<file path="config.mk">
export PLATFORM = ihp-sg13g2
export DESIGN_NAME = instr_encode_loader
export DESIGN_NICKNAME = d
export VERILOG_FILES = /design/src/rtl/mips_isa_pkg.sv /design/src/rtl/instr_field_encoder.sv /design/src/rtl/instr_encode_loader.sv
export SDC_FILE = /design/constraint.sdc
export NUM_CORES = 1
export LEC_CHECK = 0
export BUFFER_PORTS_ARGS = -buffer_cell sg13g2_buf_2
export CORE_MARGIN = 20
export CORE_UTILIZATION = 33
export DETAILED_ROUTE_END_ITERATION = 10
export GPL_TIMING_DRIVEN = 1
export HOLD_SLACK_MARGIN = 0.15
export PLACE_DENSITY_LB_ADDON = 0.12
export SLEW_MARGIN = 20
export SYNTH_ARGS = -nofsm -noshare
export SYNTH_HDL_FRONTEND = slang
export SYNTH_HIERARCHICAL = 1
export SYNTH_SLANG_ARGS = --single-unit
export TNS_END_PERCENT = 1
</file>
<file path="constraint.sdc">
create_clock -name clk -period 3.05 [get_ports clk]
set_input_delay 0.1525 -clock clk [delete_from_list [all_inputs] [get_ports clk]]
set_output_delay 0.1525 -clock clk [all_outputs]
set_load 0.005 [all_outputs]
</file>
<file path="src/rtl/mips_isa_pkg.sv">
// Shared MIPS-subset ISA definitions: mnemonic codes, opcode/funct values and
// instruction field positions, common to the instruction encoder and a decoder.
package mips_isa_pkg;

  typedef enum logic [3:0] {
    OP_ADD  = 4'd0,
    OP_ADDU = 4'd1,
    OP_SUB  = 4'd2,
    OP_AND  = 4'd3,
    OP_ADDI = 4'd4,
    OP_LW   = 4'd5,
    OP_SW   = 4'd6,
    OP_BEQ  = 4'd7,
    OP_J    = 4'd8
  } op_e;

  localparam logic [5:0] OPC_RTYPE = 6'h00;
  localparam logic [5:0] OPC_J     = 6'h02;
  localparam logic [5:0] OPC_BEQ   = 6'h04;
  localparam logic [5:0] OPC_ADDI  = 6'h08;
  localparam logic [5:0] OPC_LW    = 6'h23;
  localparam logic [5:0] OPC_SW    = 6'h2B;

  localparam logic [5:0] FUNCT_ADD  = 6'h20;
  localparam logic [5:0] FUNCT_ADDU = 6'h21;
  localparam logic [5:0] FUNCT_SUB  = 6'h22;
  localparam logic [5:0] FUNCT_AND  = 6'h24;

  // Least-significant bit of each field within the 32-bit instruction word.
  localparam int unsigned OPC_LSB   = 32'd26;
  localparam int unsigned RS_LSB    = 32'd21;
  localparam int unsigned RT_LSB    = 32'd16;
  localparam int unsigned RD_LSB    = 32'd11;
  localparam int unsigned SHAMT_LSB = 32'd6;

  function automatic logic op_is_legal(input logic [3:0] op);
    return (op <= OP_J);
  endfunction

endpackage

</file>
<file path="src/rtl/instr_field_encoder.sv">
// Combinational field-to-word encoder for the MIPS-subset mnemonics; any
// illegal mnemonic code encodes to an all-zero word.
module instr_field_encoder
  import mips_isa_pkg::*;
(
  input  logic [3:0]  op_i,
  input  logic [4:0]  rs_i,
  input  logic [4:0]  rt_i,
  input  logic [4:0]  rd_i,
  input  logic [4:0]  shamt_i,
  input  logic [15:0] imm_i,
  input  logic [25:0] adr_i,
  output logic [31:0] word_o
);

  logic [31:0] regs_s;
  logic [31:0] rtype_s;
  logic [31:0] itype_s;

  // Field placement shared by the R and I formats.
  always_comb begin
    regs_s  = (32'(rs_i) << RS_LSB) | (32'(rt_i) << RT_LSB);
    rtype_s = (32'(OPC_RTYPE) << OPC_LSB) | regs_s
            | (32'(rd_i) << RD_LSB) | (32'(shamt_i) << SHAMT_LSB);
    itype_s = regs_s | 32'(imm_i);
  end

  // Opcode / funct selection per mnemonic.
  always_comb begin
    word_o = 32'h0000_0000;
    case (op_i)
      OP_ADD:  word_o = rtype_s | 32'(FUNCT_ADD);
      OP_ADDU: word_o = rtype_s | 32'(FUNCT_ADDU);
      OP_SUB:  word_o = rtype_s | 32'(FUNCT_SUB);
      OP_AND:  word_o = rtype_s | 32'(FUNCT_AND);
      OP_ADDI: word_o = (32'(OPC_ADDI) << OPC_LSB) | itype_s;
      OP_LW:   word_o = (32'(OPC_LW) << OPC_LSB) | itype_s;
      OP_SW:   word_o = (32'(OPC_SW) << OPC_LSB) | itype_s;
      OP_BEQ:  word_o = (32'(OPC_BEQ) << OPC_LSB) | itype_s;
      OP_J:    word_o = (32'(OPC_J) << OPC_LSB) | 32'(adr_i);
      default: word_o = 32'h0000_0000;
    endcase
  end

endmodule

</file>
<file path="src/rtl/instr_encode_loader.sv">
// Instruction loader: encodes MIPS-subset fields and writes them to instruction
// memory from base_addr onward. Define ENC_ILLEGAL_CHECK_EN to reject illegal ops.
module instr_encode_loader
  import mips_isa_pkg::*;
#(
  parameter int unsigned DEPTH = 256
) (
  input  logic                     clk,
  input  logic                     rst_n,
  input  logic                     start,
  input  logic [$clog2(DEPTH)-1:0] base_addr,
  input  logic                     in_valid,
  output logic                     in_ready,
  input  logic [3:0]               op,
  input  logic [4:0]               rs,
  input  logic [4:0]               rt,
  input  logic [4:0]               rd,
  input  logic [4:0]               shamt,
  input  logic [15:0]              imm,
  input  logic [25:0]              adr,
  output logic                     imem_we,
  output logic [$clog2(DEPTH)-1:0] imem_addr,
  output logic [31:0]              imem_wdata,
  output logic [$clog2(DEPTH):0]   count,
  output logic                     done,
  output logic                     err
);

  localparam int unsigned AW       = $clog2(DEPTH);
  localparam logic [AW:0] CNT_ONE  = (AW+1)'(32'd1);
  localparam logic [AW:0] CNT_LAST = (AW+1)'(DEPTH - 32'd1);

  typedef enum logic [1:0] {
    ST_IDLE = 2'd0,
    ST_LOAD = 2'd1,
    ST_DONE = 2'd2
  } state_e;

  state_e        state_q, state_d;
  logic [AW:0]   count_q, count_d;
  logic [AW-1:0] base_q, base_d;
  logic          we_q, we_d;
  logic [AW-1:0] addr_q, addr_d;
  logic [31:0]   wdata_q, wdata_d;
  logic          err_q, err_d;
  logic [31:0]   enc_word_s;
  logic          xfer_s;
  logic          reject_s;

  instr_field_encoder u_enc (
    .op_i    (op),
    .rs_i    (rs),
    .rt_i    (rt),
    .rd_i    (rd),
    .shamt_i (shamt),
    .imm_i   (imm),
    .adr_i   (adr),
    .word_o  (enc_word_s)
  );

`ifdef ENC_ILLEGAL_CHECK_EN
  assign reject_s = !op_is_legal(op);
`else
  assign reject_s = 1'b0;
`endif

  assign in_ready = (state_q == ST_LOAD) && !start;
  assign xfer_s   = in_valid && in_ready;

  // Next-state: session restart, rejected transfer, or accepted transfer.
  always_comb begin
    state_d = state_q;
    count_d = count_q;
    base_d  = base_q;
    we_d    = 1'b0;
    addr_d  = addr_q;
    wdata_d = wdata_q;
    err_d   = 1'b0;
    if (start) begin
      state_d = ST_LOAD;
      count_d = {(AW+1){1'b0}};
      base_d  = base_addr;
    end else if (xfer_s && reject_s) begin
      err_d = 1'b1;
    end else if (xfer_s) begin
      // Address is captured now so a restart next cycle cannot move this write.
      we_d    = 1'b1;
      addr_d  = base_q + count_q[AW-1:0];
      wdata_d = enc_word_s;
      count_d = count_q + CNT_ONE;
      if (count_q == CNT_LAST) begin
        state_d = ST_DONE;
      end else begin
        state_d = ST_LOAD;
      end
    end else begin
      state_d = state_q;
    end
  end

  // State, counter and write-port registers.
  always_ff @(posedge clk or negedge rst_n) begin
    if (!rst_n) begin
      state_q <= ST_IDLE;
      count_q <= {(AW+1){1'b0}};
      base_q  <= {AW{1'b0}};
      we_q    <= 1'b0;
      addr_q  <= {AW{1'b0}};
      wdata_q <= 32'h0000_0000;
      err_q   <= 1'b0;
    end else begin
      state_q <= state_d;
      count_q <= count_d;
      base_q  <= base_d;
      we_q    <= we_d;
      addr_q  <= addr_d;
      wdata_q <= wdata_d;
      err_q   <= err_d;
    end
  end

  assign imem_we    = we_q;
  assign imem_addr  = addr_q;
  assign imem_wdata = wdata_q;
  assign count      = count_q;
  assign done       = (state_q == ST_DONE);
  assign err        = err_q;

endmodule

</file>
==> metrics.txt, run 1 <==
status=finished with violations; failing checks=max-fanout violations; syn_nets=397; CP Data Arrival Time=slightly below 2 ns; Post-synth top cells=dfrbpq_1 (60), mux2_1 (39), nand2_1 (29); Post-route DRC=0; setup TNS=0 ns; Synth area leaders=dfrbpq_1 (50%), mux2_1 (12%), a21o_1 (5.0%); aggregate global-route resource usage=6.48%; Clock Skews=~0.0048 ns; Critical R2R Launch=base_q[0]; std cell rows=34; number of global-route vias before repair=3090; Slew Limit Fails=0; post-route cell area=8300 µm²; clk sinks=60; initial core utilization=34.3%; largest net degree at the start of global routing=17; Seq/Total Area, Yosys=between 50% and 60%; Max IR drop VDD=2.68 mV; hold endpoint=imem_wdata[20]; f_max=563 MHz; Tightest Pin Transition=0.324 ns; pre-CTS setup slack=1.52 ns; Flop pwr share=56.7%; Placement Cell Area=approximately 7000 µm²; CTS tree=done; Skew-Pair Late Insertion Delay=roughly 0.33 ns; share of layout cells above drive strength 1=28.5%; largest area contributor in the netlist=dfrbpq_1; Metal4 wire length=186 µm; Synth Warn #=4; TritonCTS Buffers=17; classification of the worst setup path=in2reg; Port Buffer Count=129; DP Cell Count=about 460; syn avg cell area=~18 µm²; max-fanout violation count=1; Die Wd=about 170 µm; R2R Setup Slk=1.59 ns; die area=29900 µm²; Cell Int Power=1.74 mW; CP Launch Point=op[0]; Post-Syn Area=5830 µm²; Worst Hold Launch=rt[4]; Initial DRT Pass Iterations=4; total length of routed Metal3 wires=6.38 mm; Net Sw Power=between 300 and 400 µW; Hold Path Class=in2reg; number of vias per cell=5.43; switching share of power=between 10% and 20%; power consumption=roughly 2.1 mW; CP startpoint kind=input port; Yosys reg bits=60; post-route ant nets=0; count leader, synth=dfrbpq_1; Die Ht=173 µm; Final #Nets=609; Slew HR=87.1%; first-pass GRT wire length=21.4 mm; post-layout util=48.8%; Post-Route WL=14.1 mm; Area Overhead vs Synth=42.3%; DR vias=2893; hold depth=4; Reg clk slew, reported paths=0.03 ns; Final period util=58.2%; Root Driver=buf_4; RD Place Congestion=~0.57; dpl hpwl=11.0 mm; GRT overflow=0; Synth Instances=319; Top Layer Used=Metal4; final hold vios=0; Final Non-Filler Cells=533; CP Capture Type=flip-flop; H-tree levels=4; pwr/cell area=254 nW/µm²; Setup Viol. Count Final=0; core area=17000 µm²; Max-Cap Viols=0; post-synth top area share=between 50% and 60%; Fill cells=979; post_cts resized=0; Clock power frac=29.7%; Final Critical Period=1.78 ns; n_diodes=0; leakage power total=611 nW; clock tree buffer depth=2; Worst Reg-to-Reg Cells=7; Initial DRC Count=60; Cell variety after synth=31; setup repair after global routing missed its margin=false; per-cell routed wire length=26.5 µm; ys flop type=dfrbpq_1; RR Endpoint=imem_addr[7]; Worst EP required=3.27 ns; Routed Metal2 length=approximately 7.6 mm; initial antenna violation count=0; Tapcells=0; num ports=131; PnR worst setup slack=1.27 ns; Critical Path Fanout Max=8; Combinational Power Share=between 10% and 20%; WHS=0.173 ns
==> repair_timing <==
item                                   4_1_cts  5_1_grt
endpoints found under the hold margin       43        3
hold buffers                                51        3
setup buffers                                0        0
==> placed cells by master, fill, tap and decap left out <==
| cell | count |
|---|---|
| buf_2 | 129 |
| dfrbpq_1 | 60 |
| dlygate4sd3_1 | 54 |
| mux2_1 | 39 |
| buf_1 | 31 |
| nand2_1 | 29 |
| a21o_1 | 23 |
| nor2_1 | 18 |
| xnor2_1 | 17 |
| o21ai_1 | 17 |
| buf_8 | 16 |
| inv_1 | 15 |
| nor2b_1 | 15 |
| a21oi_1 | 14 |
| nand2b_1 | 13 |
| xor2_1 | 6 |
| nand4_1 | 5 |
| nand3_1 | 4 |
| or2_1 | 4 |
| a221oi_1 | 3 |
| and2_1 | 3 |
| and3_1 | 3 |
| a22oi_1 | 3 |
| nand3b_1 | 2 |
| tielo | 2 |
| nor3_2 | 1 |
| nand2_2 | 1 |
| inv_2 | 1 |
| and4_1 | 1 |
| and3_2 | 1 |
| buf_4 | 1 |
| inv_4 | 1 |
| nor4_2 | 1 |
==> power by group through the flow <==
stage / sequential (mW) / clock (mW) / combinational [mW]
after floorplan: 1.20 / 0 / 0.117
final: 1.20 / 0.627 / 0.288
after global routing: 1.20 / 0.675 / 0.315
after detailed placement: 1.21 / 0 / 0.246
after global placement: 1.21 / 0 / 0.245
after CTS: 1.20 / 0.639 / 0.290
==> cell type report <==
type / instances / area [µm²] / share of cell area [%]
tie: 2 / 14.5 / 0.175
clock inverter: 4 / 21.8 / 0.262
clock buffer: 17 / 392 / 4.72
sequential: 60 / 2940 / 35.4
multi-input combinational: 223 / 2580 / 31.1
timing repair buffer: 214 / 2280 / 27.4
inverter: 13 / 78.0 / 0.940
==> worst max-delay path by stage <==
| stage | slack, ns | endpoint | depth (start not counted) |
|---|---|---|---|
| global route | 1.19 | imem_wdata[24] | 8 |
| global placement | 1.57 | imem_wdata[15] | 8 |
| CTS | 1.31 | imem_wdata[21] | 8 |
| finish | 1.27 | imem_wdata[19] | 8 |
| detailed placement | 1.52 | imem_wdata[13] | 8 |
| floorplan | 1.74 | count[8] | 9 |
==> flip-flops by register name, summed over array words and instances, names as in the netlist <==
signal / count
base_q: 8
imem_wdata: 32
imem_we: 1
state_q: 2
imem_addr: 8
count: 9
==> critical path, cell delays in order <==
cell	delay [ns]
dlygate4sd3_1	0.37
buf_2	0.12
nor4_2	0.31
buf_1	0.23
buf_1	0.19
a21o_1	0.14
dlygate4sd3_1	0.38
mux2_1	0.10
==> cells by family after synthesis <==
group	after synthesis	share of synthesized area [%]
simple gates	101	15.2
compound gates	60	11.1
flops	60	50.4
mux	39	12.1
buf+inv	34	5.13
xor+xnor	23	5.72
other cells	2	0.249
==> routing by layer <==
metal / vias to the layer above / track usage (%)
Metal2: 1322 / 16.0
Metal5: - / 0
Metal3: 23 / 10.6
Metal1: 1548 / -
Metal4: 0 / 0
(Power assumes the default switching activity.)
==> run 2, diff against run 1 <==
--- a/config.mk
+++ b/config.mk
@@ -5,6 +5,7 @@
 export SDC_FILE = /design/constraint.sdc
 export NUM_CORES = 1
 export LEC_CHECK = 0
+export ABC_AREA = 1
 export BUFFER_PORTS_ARGS = -buffer_cell sg13g2_buf_2
 export CORE_MARGIN = 20
 export CORE_UTILIZATION = 33
==> constraint.sdc (replaced) <==
create_clock -name clk -period 1.55 [get_ports clk]
set_input_delay 0.0775 -clock clk [delete_from_list [all_inputs] [get_ports clk]]
set_output_delay 0.0775 -clock clk [all_outputs]
set_load 0.005 [all_outputs]
==> run 2 against run 1 <==
The flow still finishes with violations (max-fanout violations); via count is 2.9% higher; critical path type unchanged; synthesized cell count is 9.4% higher; largest cell class unchanged; utilization is 1.7 points higher; clock power is 96% higher; combinational power is 100% higher; worst setup slack worse by 1.2 ns; final area is 3.9% higher.
==> metrics.txt, run 2 <==
initial antenna violation count=0; CP top delay family=buffers and inverters; aggregate global-route resource usage=6.58%; Synth area leaders=dfrbpq_1 (50%), mux2_1 (12%), nand2_1 (7.1%); setup repair after global routing missed its margin=true; Post-Route WL=14.3 mm; Setup Viol. Count Final=0; max-fanout violation count=1; largest net degree at the start of global routing=17; ys flop type=dfrbpq_1; Initial DRT Pass Iterations=4; Cell variety after synth=24; crit path buf inv count=4; die area=30000 µm²; status=finished with violations; CP cell instances=dlygate4sd3_1, buf_2, nor2_2, nand3_1, dlygate4sd3_1, nand2_1, dlygate4sd3_1, mux2_1; Slowest-stage cell, CP=dlygate4sd3_1; RD Place Congestion=around 0.54; Worst Reg-to-Reg Cells=9; Tapcells=0; Slew HR=90.5%; Die Ht=173 µm; leading cell type in the layout, fill and taps excluded=buf_2; H-tree levels=4; post-route cell area=8630 µm²; syn_nets=427; Area Overhead vs Synth=47.1%; Slew Limit Fails=0; Port Buffer Count=129; Die Wd=roughly 170 µm; failing checks=max-fanout violations; Initial DRC Count=72; CP Data Arrival Time=1.69 ns; dpl hpwl=between 10 and 15 mm; classification of the worst setup path=in2reg; leakage power total=between 500 and 600 nW; Skew-Pair Late Insertion Delay=0.32 ns; post-synth top area share=50.1%; CP startpoint kind=input port; DR vias=2977; Hold Path Class=in2reg; hold endpoint=imem_wdata[29]; max reg flops=32; Critical R2R Launch=count[1]; WHS=0.274 ns; Max-Cap Viols=0; postcts setup bufs=0; Placement Cell Area=roughly 7000 µm²; Seq/Total Area, Yosys=50.1%; Synth Instances=349; CTS tree=done; Tightest Pin Transition=0.237 ns; R2R Setup Slk=0.13 ns; largest area contributor in the netlist=dfrbpq_1; Root Driver=buf_4; number of vias per cell=5.08; CP Capture Type=flip-flop; post-route ant nets=0; TritonCTS Buffers=17; Post-Syn Area=5870 µm²; first-pass GRT wire length=22.0 mm; cell mode on critical path=dlygate4sd3_1; num ports=roughly 130; clock tree buffer depth=2; std cell rows=34; n_diodes=0; clk sinks=60; Post-route DRC=0; Worst EP required=between 1.5 and 2 ns; Synth Warn #=4; Reg clk slew, reported paths=roughly 0.030 ns; Max IR drop VDD=7.87 mV; share of layout cells above drive strength 1=29.0%; core area=around 17000 µm²; Critical Path Fanout Max=8; crit-path max cell delay=roughly 0.41 ns; PnR worst setup slack=0.0673 ns; f_max=roughly 670 MHz; GRT overflow=0; Final #Nets=approximately 660; Worst Hold Launch=op[2]; per-cell routed wire length=24.3 µm; Clock Skews=0.00299 ns; syn avg cell area=~17 µm²; final hold vios=0; Final Critical Period=1.48 ns; number of global-route vias before repair=3281; pre-CTS setup slack=0.315 ns; initial core utilization=~34%; RR Endpoint=count[6]; count leader, synth=dfrbpq_1; pwr/cell area=484 nW/µm²; Final period util=95.7%; most frequent cells in the layout=buf_2 (131), dlygate4sd3_1 (71), dfrbpq_1 (59), nand2_1 (57), mux2_1 (40); Post-synth top cells=dfrbpq_1 (60), nand2_1 (57), mux2_1 (40); hold depth=5; post-layout util=between 50% and 60%; Yosys reg bits=60
run 2: worst max path at each step:
stage	from	end	slack, ns	depth (start not counted)
finish	op[1]	imem_wdata[5]	0.07	8
global route	op[1]	imem_wdata[5]	-0.006	8
CTS	count[0]	count[6]	0.09	9
detailed placement	count[0]	imem_addr[7]	0.31	14
global placement	count[0]	imem_addr[7]	0.33	14
floorplan	count[0]	imem_addr[7]	0.41	14
run 2: through the flow:
step           setup TNS, ns  total power, mW  cells
5_1_grt             -0.00561             4.35    586
3_5_place_dp               0             2.86    494
4_1_cts                    0             4.23    586
2_1_floorplan              0             2.60    349
3_3_place_gp               0             2.86    494
6_report                   0             4.18    586
run 2: layout make-up:
class	count	area [µm²]
clock buffers	17	392
clock inverters	4	21.8
fillers	1019	8460
inverters	26	152
multi-input cells	243	2530
flip-flops and latches	60	2940
tie cells	2	14.5
repair buffers	234	2580
run 2: where the power goes:
group,switching [mW],internal (mW),total [mW]
combinational,0.221,0.368,0.589
clock,0.447,0.783,1.23
sequential,0.0639,2.29,2.36
run 2: per-layer routing:
metal / part of all wire [%] / GRT usage, % / wire length, µm / vias up
Metal4: 0.28 / 0 / 40 / 0
Metal3: 42 / 9.74 / 6060 / 8
Metal1: - / - / - / 1649
Metal5: 0 / 0 / 0 / -
Metal2: 57 / 17.5 / 8160 / 1320
run 2: cell families (layout without fill, tap and decap cells):
family	count (synthesis)	count (layout)	synth area share (%)
other	2	2	0.247
buffers and inverters	44	281	6.65
AND/OR/NAND/NOR	175	175	25.1
AO/OA/AOI/OAI	15	15	2.35
multiplexers	40	40	12.4
flip-flops	60	60	50.1
XOR/XNOR	13	13	3.22
run 2: tightest hold or removal path, delay by kind of cell:
kind | cells | cell delay [ns]
buffers and inverters | 2 | 0.24
muxes | 1 | 0.10
and+or+nand+nor | 2 | 0.14
run 2: repair_timing:
action | CTS | global route
hold buffers | 71 | 0
setup endpoints to repair | 0 | 2
gates resized for setup | 0 | 2
hold endpoints to repair | 50 | 0
